<file path="src/rtl/lsu_if.sv">
// Memory-side bus of the load/store unit: one read channel and one write channel.
// Handshake: valid, address and data stay stable from assertion until ready is seen high at a clock edge; valid then drops.
interface lsu_if #(
    parameter int DATA_BITS = 8,
    parameter int ADDR_BITS = 8
);
    logic                 mem_read_valid;
    logic [ADDR_BITS-1:0] mem_read_address;
    logic                 mem_read_ready;
    logic [DATA_BITS-1:0] mem_read_data;
    logic                 mem_write_valid;
    logic [ADDR_BITS-1:0] mem_write_address;
    logic [DATA_BITS-1:0] mem_write_data;
    logic                 mem_write_ready;

    modport master (
        output mem_read_valid, mem_read_address,
        input  mem_read_ready, mem_read_data,
        output mem_write_valid, mem_write_address, mem_write_data,
        input  mem_write_ready
    );

    modport slave (
        input  mem_read_valid, mem_read_address,
        output mem_read_ready, mem_read_data,
        input  mem_write_valid, mem_write_address, mem_write_data,
        output mem_write_ready
    );
endinterface

</file>
<file path="src/rtl/lsu.sv">
// Per-thread load/store unit issuing scalar or VECTOR_SIZE-element memory accesses.
// Optional WAITING timeout with lsu_error is enabled by defining LSU_TIMEOUT_EN.
module lsu #(
    parameter int DATA_BITS      = 8,
    parameter int ADDR_BITS      = 8,
    parameter int VECTOR_SIZE    = 4,
    parameter int TIMEOUT_CYCLES = 255
) (
    input  logic                             clk,
    input  logic                             reset,
    input  logic                             enable,
    input  logic [2:0]                       core_state,
    input  logic                             decoded_mem_read_enable,
    input  logic                             decoded_mem_write_enable,
    input  logic                             decoded_vector_mux,
    input  logic [DATA_BITS-1:0]             rs,
    input  logic [DATA_BITS-1:0]             rt,
    input  logic [VECTOR_SIZE*DATA_BITS-1:0] v_rt,
    lsu_if.master                            mem,
    output logic [1:0]                       lsu_state,
    output logic [DATA_BITS-1:0]             lsu_out,
    output logic [VECTOR_SIZE*DATA_BITS-1:0] v_lsu_out,
    output logic                             lsu_error
);
    localparam logic [2:0] CORE_REQUEST = 3'b011;
    localparam logic [2:0] CORE_UPDATE  = 3'b110;
    localparam int IDX_W  = (VECTOR_SIZE > 1) ? $clog2(VECTOR_SIZE) : 1;
    localparam int EXT_W  = (DATA_BITS > ADDR_BITS) ? DATA_BITS : ADDR_BITS;

    typedef enum logic [1:0] {
        S_IDLE       = 2'b00,
        S_REQUESTING = 2'b01,
        S_WAITING    = 2'b10,
        S_DONE       = 2'b11
    } state_t;

    state_t                           state_q, state_d;
    logic [IDX_W-1:0]                 idx_q, idx_d;
    logic                             is_read_q, is_read_d;
    logic                             is_vec_q, is_vec_d;
    logic                             rd_valid_q, rd_valid_d;
    logic [ADDR_BITS-1:0]             rd_addr_q, rd_addr_d;
    logic                             wr_valid_q, wr_valid_d;
    logic [ADDR_BITS-1:0]             wr_addr_q, wr_addr_d;
    logic [DATA_BITS-1:0]             wr_data_q, wr_data_d;
    logic [DATA_BITS-1:0]             lsu_out_q, lsu_out_d;
    logic [VECTOR_SIZE*DATA_BITS-1:0] v_lsu_out_q, v_lsu_out_d;
    logic                             err_q, err_d;

    logic [EXT_W-1:0]     rs_ext;
    logic [ADDR_BITS-1:0] req_addr;
    logic                 act_ready;
    logic                 last_elem;

    // rs is zero-extended when narrower than the address; the sum wraps silently.
    assign rs_ext    = EXT_W'(rs);
    assign req_addr  = rs_ext[ADDR_BITS-1:0] + ADDR_BITS'(idx_q);
    assign act_ready = is_read_q ? mem.mem_read_ready : mem.mem_write_ready;
    assign last_elem = !is_vec_q || (idx_q == IDX_W'(VECTOR_SIZE - 1));

`ifdef LSU_TIMEOUT_EN
    localparam int CNT_W = ($clog2(TIMEOUT_CYCLES + 1) > 8) ? $clog2(TIMEOUT_CYCLES + 1) : 8;
    logic [CNT_W-1:0] cnt_q, cnt_d;
`endif

    always_comb begin
        state_d     = state_q;
        idx_d       = idx_q;
        is_read_d   = is_read_q;
        is_vec_d    = is_vec_q;
        rd_valid_d  = rd_valid_q;
        rd_addr_d   = rd_addr_q;
        wr_valid_d  = wr_valid_q;
        wr_addr_d   = wr_addr_q;
        wr_data_d   = wr_data_q;
        lsu_out_d   = lsu_out_q;
        v_lsu_out_d = v_lsu_out_q;
        err_d       = err_q;
`ifdef LSU_TIMEOUT_EN
        cnt_d       = cnt_q;
`endif
        if (enable) begin
            case (state_q)
                S_IDLE: begin
                    if (core_state == CORE_REQUEST &&
                        (decoded_mem_read_enable || decoded_mem_write_enable)) begin
                        state_d   = S_REQUESTING;
                        idx_d     = '0;
                        is_read_d = decoded_mem_read_enable;
                        is_vec_d  = decoded_vector_mux;
                    end
                end
                S_REQUESTING: begin
                    state_d = S_WAITING;
`ifdef LSU_TIMEOUT_EN
                    cnt_d   = '0;
`endif
                    if (is_read_q) begin
                        rd_valid_d = 1'b1;
                        rd_addr_d  = req_addr;
                    end else begin
                        wr_valid_d = 1'b1;
                        wr_addr_d  = req_addr;
                        wr_data_d  = is_vec_q ? v_rt[32'(idx_q)*DATA_BITS +: DATA_BITS] : rt;
                    end
                end
                S_WAITING: begin
                    if (act_ready) begin
                        rd_valid_d = 1'b0;
                        wr_valid_d = 1'b0;
                        if (is_read_q) begin
                            if (is_vec_q)
                                v_lsu_out_d[32'(idx_q)*DATA_BITS +: DATA_BITS] = mem.mem_read_data;
                            else
                                lsu_out_d = mem.mem_read_data;
                        end
                        if (last_elem) begin
                            state_d = S_DONE;
                        end else begin
                            idx_d   = idx_q + 1'b1;
                            state_d = S_REQUESTING;
                        end
                    end
`ifdef LSU_TIMEOUT_EN
                    // The final waiting cycle is the one whose count is TIMEOUT_CYCLES-1.
                    else if (cnt_q == CNT_W'(TIMEOUT_CYCLES - 1)) begin
                        rd_valid_d = 1'b0;
                        wr_valid_d = 1'b0;
                        err_d      = 1'b1;
                        state_d    = S_DONE;
                    end else begin
                        cnt_d = cnt_q + 1'b1;
                    end
`endif
                end
                S_DONE: begin
                    if (core_state == CORE_UPDATE) begin
                        state_d = S_IDLE;
                        err_d   = 1'b0;
                    end
                end
                default: state_d = S_IDLE;
            endcase
        end
    end

    always_ff @(posedge clk or posedge reset) begin
        if (reset) begin
            state_q     <= S_IDLE;
            idx_q       <= '0;
            is_read_q   <= 1'b0;
            is_vec_q    <= 1'b0;
            rd_valid_q  <= 1'b0;
            rd_addr_q   <= '0;
            wr_valid_q  <= 1'b0;
            wr_addr_q   <= '0;
            wr_data_q   <= '0;
            lsu_out_q   <= '0;
            v_lsu_out_q <= '0;
            err_q       <= 1'b0;
        end else begin
            state_q     <= state_d;
            idx_q       <= idx_d;
            is_read_q   <= is_read_d;
            is_vec_q    <= is_vec_d;
            rd_valid_q  <= rd_valid_d;
            rd_addr_q   <= rd_addr_d;
            wr_valid_q  <= wr_valid_d;
            wr_addr_q   <= wr_addr_d;
            wr_data_q   <= wr_data_d;
            lsu_out_q   <= lsu_out_d;
            v_lsu_out_q <= v_lsu_out_d;
            err_q       <= err_d;
        end
    end

`ifdef LSU_TIMEOUT_EN
    always_ff @(posedge clk or posedge reset) begin
        if (reset) cnt_q <= '0;
        else       cnt_q <= cnt_d;
    end
    assign lsu_error = err_q;
`else
    assign lsu_error = 1'b0;
`endif

    assign mem.mem_read_valid    = rd_valid_q;
    assign mem.mem_read_address  = rd_addr_q;
    assign mem.mem_write_valid   = wr_valid_q;
    assign mem.mem_write_address = wr_addr_q;
    assign mem.mem_write_data    = wr_data_q;
    assign lsu_state             = state_q;
    assign lsu_out               = lsu_out_q;
    assign v_lsu_out             = v_lsu_out_q;
endmodule

</file>
<file path="src/flat_wrapper.sv">
// flat-port wrapper written by rule: the top's interface ports become plain ports
module lsu_flat 
#(
    parameter int DATA_BITS      = 8,
    parameter int ADDR_BITS      = 8,
    parameter int VECTOR_SIZE    = 4,
    parameter int TIMEOUT_CYCLES = 255
)
  (clk, reset, enable, core_state, decoded_mem_read_enable, decoded_mem_write_enable, decoded_vector_mux, rs, rt, v_rt, lsu_state, lsu_out, v_lsu_out, lsu_error, mem_mem_read_valid, mem_mem_read_address, mem_mem_read_ready, mem_mem_read_data, mem_mem_write_valid, mem_mem_write_address, mem_mem_write_data, mem_mem_write_ready);
  lsu_if #(.DATA_BITS(DATA_BITS), .ADDR_BITS(ADDR_BITS)) mem_i ();
  input  logic clk;
  input  logic reset;
  input  logic enable;
  input  logic [2:0] core_state;
  input  logic decoded_mem_read_enable;
  input  logic decoded_mem_write_enable;
  input  logic decoded_vector_mux;
  input  logic [DATA_BITS-1:0] rs;
  input  logic [DATA_BITS-1:0] rt;
  input  logic [VECTOR_SIZE*DATA_BITS-1:0] v_rt;
  output logic [1:0] lsu_state;
  output logic [DATA_BITS-1:0] lsu_out;
  output logic [VECTOR_SIZE*DATA_BITS-1:0] v_lsu_out;
  output logic lsu_error;
  output wire logic [$bits(mem_i.mem_read_valid)-1:0] mem_mem_read_valid;
  output wire logic [$bits(mem_i.mem_read_address)-1:0] mem_mem_read_address;
  input wire logic [$bits(mem_i.mem_read_ready)-1:0] mem_mem_read_ready;
  input wire logic [$bits(mem_i.mem_read_data)-1:0] mem_mem_read_data;
  output wire logic [$bits(mem_i.mem_write_valid)-1:0] mem_mem_write_valid;
  output wire logic [$bits(mem_i.mem_write_address)-1:0] mem_mem_write_address;
  output wire logic [$bits(mem_i.mem_write_data)-1:0] mem_mem_write_data;
  input wire logic [$bits(mem_i.mem_write_ready)-1:0] mem_mem_write_ready;
  assign mem_mem_read_valid = mem_i.mem_read_valid;
  assign mem_mem_read_address = mem_i.mem_read_address;
  assign mem_i.mem_read_ready = mem_mem_read_ready;
  assign mem_i.mem_read_data = mem_mem_read_data;
  assign mem_mem_write_valid = mem_i.mem_write_valid;
  assign mem_mem_write_address = mem_i.mem_write_address;
  assign mem_mem_write_data = mem_i.mem_write_data;
  assign mem_i.mem_write_ready = mem_mem_write_ready;
  lsu #(.DATA_BITS(DATA_BITS), .ADDR_BITS(ADDR_BITS), .VECTOR_SIZE(VECTOR_SIZE), .TIMEOUT_CYCLES(TIMEOUT_CYCLES)) u_core (.clk(clk), .reset(reset), .enable(enable), .core_state(core_state), .decoded_mem_read_enable(decoded_mem_read_enable), .decoded_mem_write_enable(decoded_mem_write_enable), .decoded_vector_mux(decoded_vector_mux), .rs(rs), .rt(rt), .v_rt(v_rt), .mem(mem_i), .lsu_state(lsu_state), .lsu_out(lsu_out), .v_lsu_out(v_lsu_out), .lsu_error(lsu_error));
endmodule
</file>
<file path="config.mk">
export PLATFORM = asap7
export DESIGN_NAME = lsu_flat
export DESIGN_NICKNAME = d
export VERILOG_FILES = /design/src/rtl/lsu_if.sv /design/src/rtl/lsu.sv /design/src/flat_wrapper.sv
export SDC_FILE = /design/constraint.sdc
export NUM_CORES = 1
export LEC_CHECK = 0
export BUFFER_PORTS_ARGS = -buffer_cell BUFx2_ASAP7_75t_R
export CAP_MARGIN = 20
export CORE_UTILIZATION = 55
export CORNER = WC
export CTS_CLUSTER_SIZE = 10
export DETAILED_ROUTE_END_ITERATION = 8
export PLACE_DENSITY = 0.86
export SLEW_MARGIN = 30
export SYNTH_ARGS = -nofsm -noshare
export SYNTH_HDL_FRONTEND = slang
export SYNTH_SLANG_ARGS = --single-unit
</file>
<file path="constraint.sdc">
# times in ps, capacitances in fF
create_clock -name clk -period 743 [get_ports clk]
set_input_delay 37.15 -clock clk [delete_from_list [all_inputs] [get_ports clk]]
set_output_delay 37.15 -clock clk [all_outputs]
set_load 1 [all_outputs]
</file>
==> impl_metrics.toml, run 1 <==
[sta]
layout_min_cycle_time_ps = 536.9
tns_ps = 0
fmax_ghz = 1.863
fin_skew_ps = 9.843
rsz0062_at_grt = "false"
period_share_pct = 72.26
finalMaxSlewViolations = 0
max_slew_margin_pct = 34.78
tightestPinTransition_ps = 208.7
hold_violations = 0
setup_viol = 0

[clock_network]
root_buffer = "BUFx2"
htree_levels = 3
cts_tree = "built"
path_clk_slew_ps = 60
clockBufferDepth = 2
numClockSinks = 72
clock_latency_ps = 100
cts_made_buffers = 9
post-cts-setup-buffers = 0
cts_resized = 0
postCtsHoldBufs = 39

[cells_and_area]
syn_to_final_growth_pct = 31.43
seqCellArea_um2 = 27.29
fin_util_pct = 74.48
drive_gt1_share_pct = 48.11
fillCellCount = 513
multi_input_area_um2 = 24.76
nNetsFinal = 724
n_antenna_cell = 0

[logic_synthesis]
ys_types = 34
ys_top_cells_by_count = "INVx1 (77), DFFASRHQNx1 (72), OA21x2 (61), AO21x1 (31), AND2x2 (24)"
ys_seq_area_share_pct = 47.49
ys_seq_elements = 72
synth_ff_type = "DFFASRHQNx1"
syn_avg_cell_area_um2 = 0.1378
yosysMostFrequentCell = "INVx1"
synth_area_leaders = "DFFASRHQNx1 (47%), OA21x2 (11%), INVx1 (5.9%)"
postSynthCellCount = 417
ys.warnings.count = 1
async_flop_share_pct = 100.0
yosysTopAreaCell = "DFFASRHQNx1"
mappedNetlistArea_um2 = 57.47
synth_top_area_share_pct = 47.49

[setup_path]
critPathMaxStageDelay_ps = 186
path_buf_inv = 1
worst_path_max_delay_cell = "DFFASRHQNx1"
critical_path_class = "reg2reg"
required_ps = 841
cp_cell_sequence = "INVx3, OR5x1, OR4x2, OA21x2"
cp_num_cells = 4
end_kind = "register"
startpoint_type = "register"
critPathMaxFanout = 20
r2r_cells = 4
worstPathArrival_ps = 635
path_delay_family = "simple AND/OR/NAND/NOR gates"

[status]
status = "complete, no violations"

[detailed_routing]
totalWireLength_um = 1419
drtIter0Drc = 107
post_drt_wl_per_cell_um = 1.931
via_per_inst = 6.585
dr.pass1.iters = 4
drc = 0
num_vias = 4840
ant_nets = 0

[die]
rows = 37
core_um2 = 101.4
die_height_um = 12.22
initial_core_util_pct = 56.67
die_x_um = 12.22
ioPinCount = 136
design.die.area_um2 = 149.4

[placement]
gp_congestion = 0.5488
post-dp-hpwl_um = 1046
port_buffers = 134

[power_and_ir_drop]
ir_drop_mv = 3.012
power_density_mw_per_mm2 = 6467
p_leak_nw = 722.6

[worst_hold_path]
min_path_cells = 4
hp-class = "in2reg"

[grt]
grt_max_degree = 45
grt_pass1_wl_um = 2241
grt_pass1_vias = 4691
grt_overflow = 0
grt_usage_pct = 11.71

[run]
maxCapViolCount = 0
==> per-stage QoR <==
stage	cells	power, mW	setup slack [ps]	hold WS, ps	area [um^2]
3_5_place_dp	677	0.4325	221.3	79.27	70.99
6_report	735	0.4885	206.1	7.215	75.54
5_1_grt	735	0.5063	191.5	0.1206	75.54
4_1_cts	732	0.4874	211.1	0.9799	75.32
3_3_place_gp	677	0.4279	235.5	78.65	70.99
2_1_floorplan	488	0.3647	278.9	52.00	60.58
==> layer usage <==
layer / vias to the layer above / GRT usage (%) / wire length (um)
M1: 1782 / - / -
M2: 2536 / 24.51 / 428
M3: 430 / 23.83 / 700
M4: 92 / 3.983 / 206
M5: 0 / 5.279 / 85
M6: 0 / 0 / 0
M7: - / 0 / 0
==> sequential cells by signal, indices dropped and copies added (netlist names) <==
signal                        count
u_core.lsu_out                    8
u_core.is_vec_q                   1
u_core.mem.mem_write_valid        1
u_core.mem.mem_read_address       8
u_core.mem.mem_write_address      8
u_core.v_lsu_out                 32
u_core.is_read_q                  1
u_core.mem.mem_write_data         8
u_core.idx_q                      2
u_core.lsu_state                  2
u_core.mem.mem_read_valid         1
==> power by group <==
part	internal, mW	leakage (nW)	switching (mW)	total [mW]
clock	0.0199	23.2	0.0339	0.0539
sequential	0.153	173	0.0226	0.176
combinational	0.137	526	0.122	0.259
total	0.310	723	0.178	0.489
==> worst register-to-register path, stage by stage (launching register included) <==
cell,delay [ps]
DFFASRHQNx1,186
INVx3,44
OR5x1,145
OR4x2,111
OA21x2,50
==> cells in the final DEF, fill, tap and decap left out, drive strengths merged <==
cell type  count
AND3          14
NAND3          1
AND2          24
OAI22          4
INV           84
XNOR2          4
OR5            2
AND4           2
NOR2           4
DFFASRHQN     72
TIELO          1
AND5           3
AO22           8
OA211         12
OR4           11
AO21          31
AO31           1
FA             1
OA31           1
NAND2         15
XOR2           4
OR2            9
OAI21          3
TIEHI         72
BUF          191
OA21          61
OR3           20
AOI21          6
==> kinds of logic after synthesis <==
family          after synthesis  synth area share (%)
xor+xnor                      8                 2.232
fa+ha+maj                     1                0.3551
buf+inv                     102                 9.285
compound gates              127                 23.44
flops                        72                 47.49
other cells                   2                0.1522
simple gates                105                 17.05
==> cell type report <==
cell class                      count  area share [%]
Clock buffer                       11           1.332
Clock inverter                      5          0.6369
Inverter                           79           4.671
Multi-Input combinational cell    241           32.77
Sequential cell                    72           36.13
Tap cell                           74           2.857
Tie cell                           73           4.227
Timing Repair Buffer              180           17.37
==> worst paths after layout <==
check                                               start                               to  slack (ps)
worst max register to register        u_core.lsu_state[0]              u_core.v_lsu_out[9]         206
worst min-delay path                                rs[3]  u_core.mem.mem_write_address[3]           7
max in group asynchronous                           reset     u_core.mem.mem_write_data[2]         521
min in group asynchronous                           reset              u_core.lsu_state[0]          20
worst min register to register  u_core.mem.mem_read_valid        u_core.mem.mem_read_valid          87
worst max-delay path                  u_core.lsu_state[0]              u_core.v_lsu_out[9]         206
Power figures use the tool's default switching activity.
==> inputs of run 2 (changes only) <==
- CORE_UTILIZATION: 55 -> 53
- PLACE_DENSITY: 0.86 -> 0.83
- clock period: 743 -> 540 ps (I/O delays scaled with it)
==> run 2 against run 1 <==
Compared with the run above: flip-flop and latch count is the same; worst hold slack better by 0.36 ps; register-to-register slack got worse by 130 ps; clock power is 29% higher; sequential share of layout area fell by 0.47 points; via count hardly changed; non-clock buffer count rose by 10; critical path type unchanged; largest power group unchanged; highest routed layer unchanged.
==> impl_metrics.toml, run 2 (synthesis results as in run 1) <==
[cells_and_area]
syn_to_final_growth_pct = 33.18
largest_reg_flops = 32
mostFrequentLayoutCells = "BUFx2 (198), INVx1 (76), DFFASRHQNx1 (72), TIEHIx1 (72), OA21x2 (61)"
final_cell_area_um2 = 76.55
fin_util_pct = 71.96
drive_gt1_share_pct = 48.81
nNetsFinal = 734
n_antenna_cell = 0
final_common_cell = "BUFx2"

[clock_network]
path_clk_slew_ps = 53
clock_latency_ps = 95
root_buffer = "BUFx2"
numClockSinks = 72
cts_made_buffers = 9
cts_resized = 0
htree_levels = 3
cts_tree = "built"
clockBufferDepth = 2

[sta]
max_slew_margin_pct = 37.42
period_share_pct = 86.05
setup_viol = 0
fin_skew_ps = 8.435
hold_violations = 0
finalMaxSlewViolations = 0
layout_min_cycle_time_ps = 464.7
tns_ps = 0
whs_ps = 7.575
tightestPinTransition_ps = 200.3
fmax_ghz = 2.152
rsz0062_at_grt = "false"

[die]
rows = 38
die_x_um = 12.41
die_height_um = 12.41
design.die.area_um2 = 154.1
ioPinCount = 136
initial_core_util_pct = 54.03
core_um2 = 106.4

[grt]
grt_pass1_vias = 4640
grt_pass1_wl_um = 2153
grt_max_degree = 50
grt_usage_pct = 10.91
grt_overflow = 0

[setup_path]
critPathMaxStageDelay_ps = 160
worstPathArrival_ps = 556
required_ps = 632
rrSetupSlack_ps = 75
worstSetupStartpoint = "u_core.lsu_state[1]"
critPathMaxFanout = 25
startpoint_type = "register"
cp_cell_sequence = "INVx2, AND5x2, NAND2x1, OA21x2"
worst_path_max_delay_cell = "DFFASRHQNx1"
setup.worst_path.end = "u_core.lsu_out[0]"
critical_path_class = "reg2reg"
end_kind = "register"
r2r_start = "u_core.lsu_state[1]"
r2r_cells = 4
r2r_end = "u_core.lsu_out[0]"

[placement]
post_dp_cell_area_um2 = 71.43
gp_congestion = 0.5520
post-dp-hpwl_um = 1033
port_buffers = 134

[power_and_ir_drop]
clkPwrFrac_pct = 10.4
combPwrFrac_pct = 53.6
p_switching_mw = 0.2379
ir_drop_mv = 3.889
power_density_mw_per_mm2 = 8733
p_leak_nw = 741.2
seqPwrFrac_pct = 36.0
internal-power_mw = 0.4298
sw_frac_of_total_pct = 35.59

[run]
maxCapViolCount = 0

[worst_hold_path]
hold_start = "mem_mem_read_ready"
hp-class = "in2reg"

[detailed_routing]
via_per_inst = 6.484
ant_nets = 0
num_vias = 4837
dr.pass1.iters = 5
drtIter0Drc = 117
drc = 0
totalWireLength_um = 1372
post_drt_wl_per_cell_um = 1.839

[status]
status = "complete, no violations"
[run 2: cell count changes in the layout (fill, tap and decap cells not counted)]
cell     before  now
INVx6         1    0
BUFx3         0    1
BUFx2       189  198
INVx4         3    1
BUFx12        0    1
INVx3         2    3
INVx5         1    0
BUFx8         2    1
BUFx10        0    1
BUFx12f       0    1
[run 2: how the worst min path moves through the flow]
| stage | end | depth (start not counted) |
|---|---|---|
| floorplan | u_core.lsu_out[0] | 1 |
| global placement | u_core.is_vec_q | 2 |
| detailed placement | u_core.is_vec_q | 2 |
| CTS | u_core.mem.mem_read_address[2] | 3 |
| global route | u_core.idx_q[1] | 4 |
| finish | u_core.idx_q[1] | 4 |
[run 2: power groups by stage]
stage          Sequential, mW  Clock (mW)  Combinational, mW
2_1_floorplan           0.238           0              0.264
3_3_place_gp            0.244           0              0.348
3_5_place_dp            0.245           0              0.352
4_1_cts                 0.241      0.0696              0.358
5_1_grt                 0.244      0.0740              0.377
6_report                0.240      0.0694              0.359
[run 2: timing repair]
| action | in CTS | in global routing |
|---|---|---|
| hold buffers | 41 | 4 |
| hold endpoints to repair | 105 | 12 |
| setup buffers | 0 | 0 |
[run 2: area by class of cell]
cell class / instances / area [um^2]
Inverter: 79 / 3.528
Tap cell: 76 / 2.216
Clock inverter: 2 / 0.1604
Clock buffer: 13 / 1.181
Timing Repair Buffer: 190 / 14.22
Sequential cell: 72 / 27.29
Tie cell: 73 / 3.193
Multi-Input combinational cell: 241 / 24.76
Fill cell: 553 / 29.83
[run 2: critical path: cells and delay by family, from the launching register on]
kind | cells | cell delay, ps
compound gates | 1 | 54
buf+inv | 1 | 56
flops | 1 | 160
simple gates | 2 | 187
[run 2: per-stage QoR]
step	cells	setup WS [ps]	power [mW]
2_1_floorplan	488	75.94	0.5016
3_3_place_gp	684	91.42	0.5919
3_5_place_dp	684	87.78	0.5974
4_1_cts	740	78.90	0.6686
5_1_grt	746	61.30	0.6952
6_report	746	75.31	0.6685
[run 2: per-layer routing]
| layer | vias up | routed length, um | track usage, % |
|---|---|---|---|
| M1 | 1801 | - | - |
| M2 | 2518 | 418 | 23.61 |
| M3 | 432 | 675 | 22.52 |
| M4 | 86 | 205 | 3.579 |
| M5 | 0 | 72 | 3.838 |
| M6 | 0 | 0 | 0 |
| M7 | - | 0 | 0 |
==> inputs of run 3 (changes only) <==
- CORE_ASPECT_RATIO: unset -> 0.5
- CORE_UTILIZATION: 53 -> 48
- PLACE_DENSITY: 0.83 -> 0.8
- clock period: 540 -> 380 ps (I/O delays scaled with it)
==> run 3 against run 2 <==
Compared with the run above: the run now ends with negative setup slack unresolved; non-clock buffer count increased by 23; via count increased by 1.9%; design area increased by 3.1%; global-route usage decreased by 0.78 points; flip-flop and latch count unchanged; count of clock-buffer cells in the layout decreased by 2; total power increased by 50%; largest cell class unchanged; largest power group unchanged.
==> impl_metrics.toml, run 3 (synthesis results as in run 1) <==
[die]
ioPinCount = 136
core_um2 = 116.8
design.die.area_um2 = 170.2
die_x_um = 17.48
initial_core_util_pct = 49.23
die_height_um = 9.738
rows = 28

[cells_and_area]
syn_to_final_growth_pct = 37.29
drive_gt1_share_pct = 51.44
mostFrequentLayoutCells = "BUFx2 (199), INVx1 (73), DFFASRHQNx1 (72), TIEHIx1 (72), OA21x2 (61)"
final_cell_area_um2 = 78.91
final_common_cell = "BUFx2"
seqCellArea_um2 = 27.29
n_antenna_cell = 0
multi_input_area_um2 = 24.95
fillCellCount = 636
largest_reg_flops = 32
nNetsFinal = 757

[worst_hold_path]
hp-class = "in2reg"
hold_start = "core_state[1]"
min_path_cells = 4
min_to = "u_core.lsu_state[0]"

[setup_path]
startpoint_type = "register"
r2r_start = "u_core.idx_q[0]"
worst_path_max_delay_cell = "DFFASRHQNx1"
rrSetupSlack_ps = -13
critPathMaxFanout = 5
cp_cell_sequence = "INVx3, AND2x4, FAx1, INVx1, AND5x1, XOR2x2, OA21x2"
end_kind = "register"
r2r_end = "u_core.mem.mem_read_address[6]"
r2r_cells = 7
critPathMaxStageDelay_ps = 109
critical_path_class = "reg2reg"
worstPathArrival_ps = 459
required_ps = 445

[detailed_routing]
dr.pass1.iters = 4
drc = 0
num_vias = 4927
post_drt_wl_per_cell_um = 1.871
totalWireLength_um = 1403
route.m4.wl_um = 163
via_per_inst = 6.569
m3_length_um = 670
drtIter0Drc = 78
ant_nets = 0
wl_m2_um = 469

[status]
status = "complete, but fails checks"
violations = "negative setup slack"

[power_and_ir_drop]
power_density_mw_per_mm2 = 12750
total_power_mw = 1.006
combPwrFrac_pct = 55.0
internal-power_mw = 0.6491
ir_drop_mv = 4.508
clkPwrFrac_pct = 11.6
p_switching_mw = 0.3561
seqPwrFrac_pct = 33.4
sw_frac_of_total_pct = 35.39
p_leak_nw = 816.7

[sta]
hold_violations = 0
max_slew_margin_pct = 55.54
period_share_pct = 103.5
rsz0062_at_grt = "true"
fmax_ghz = 2.542
tightestPinTransition_ps = 142.3
finalMaxSlewViolations = 0
worst_slack_ps = -13.40
fin_skew_ps = 6.485
setup_viol = 11
layout_min_cycle_time_ps = 393.4

[clock_network]
clock_latency_ps = 93
cts_made_buffers = 9
htree_levels = 3
numClockSinks = 72
clockBufferDepth = 2
path_clk_slew_ps = 37
cts_tree = "built"
root_buffer = "BUFx4"

[placement]
preCtsSetupSlack_ps = -23.05
post_dp_cell_area_um2 = 73.16
gp_congestion = 0.5728
post-dp-hpwl_um = 1051
port_buffers = 134

[grt]
grt_usage_pct = 10.13
grt_pass1_wl_um = 2225
grt_max_degree = 31
grt_overflow = 0
grt_pass1_vias = 4784

[run]
maxCapViolCount = 0
run 3: critical path, delay by kind of cell, from the launching register on:
family	cells	cell delay, ps
adder cells (fa/ha/maj)	1	32
XOR/XNOR	1	38
AO/OA/AOI/OAI	1	31
buffers and inverters	2	60
flip-flops	1	109
AND/OR/NAND/NOR	2	95
run 3: worst max path at each step:
stage | to | startpoint | slack, ps | cells after the start
CTS | u_core.mem.mem_read_address[6] | u_core.idx_q[0] | -13 | 7
global placement | u_core.idx_q[1] | u_core.idx_q[0] | -16 | 5
global route | u_core.mem.mem_read_address[6] | u_core.idx_q[0] | -24 | 7
detailed placement | u_core.idx_q[1] | u_core.idx_q[0] | -23 | 5
finish | u_core.mem.mem_read_address[6] | u_core.idx_q[0] | -13 | 7
floorplan | u_core.mem.mem_read_address[6] | u_core.idx_q[0] | -45 | 9
run 3: routing by layer:
layer  vias to the layer above  track usage, %  part of all wire (%)
M1                        1848               -                     -
M2                        2612           21.66                    33
M3                         365           19.72                    48
M4                         102           3.544                    12
M5                           0           4.839                   7.1
M6                           0               0                     0
M7                           -               0                     0
run 3: cell type report:
cell class                 count  share of cell area, %
clock inverter                 5                 0.8500
timing repair buffer         213                  20.77
sequential                    72                  34.59
inverter                      79                  4.545
tap                           56                  2.069
tie                           73                  4.047
clock buffer                  11                  1.515
multi-input combinational    241                  31.61
run 3: timing repair:
item                                   in CTS  in global routing
setup buffers                               1                  3
cloned                                      0                  3
gates resized for setup                     4                  9
hold buffers                               41                  0
endpoints found under the hold margin      95                  0
setup endpoints to repair                  33                 49
pin swaps                                   3                  4
run 3: power by group through the flow:
stage          registers, mW  logic, mW  clock network (mW)
2_1_floorplan          0.338      0.380                   0
3_3_place_gp           0.341      0.528                   0
3_5_place_dp           0.342      0.535                   0
4_1_cts                0.336      0.546               0.117
5_1_grt                0.341      0.579               0.123
6_report               0.336      0.553               0.117
run 3: stage by stage:
stage | hold slack (ps) | utilization [%] | instances | TNS (ps)
2_1_floorplan | 33.85 | - | 488 | -385.5
3_3_place_gp | 61.38 | 62.66 | 686 | -156.6
3_5_place_dp | 61.00 | 62.66 | 686 | -328.5
4_1_cts | 0.2677 | 67.02 | 744 | -127.4
5_1_grt | 1.120 | 67.58 | 750 | -354.2
6_report | 2.552 | 67.58 | 750 | -63.99
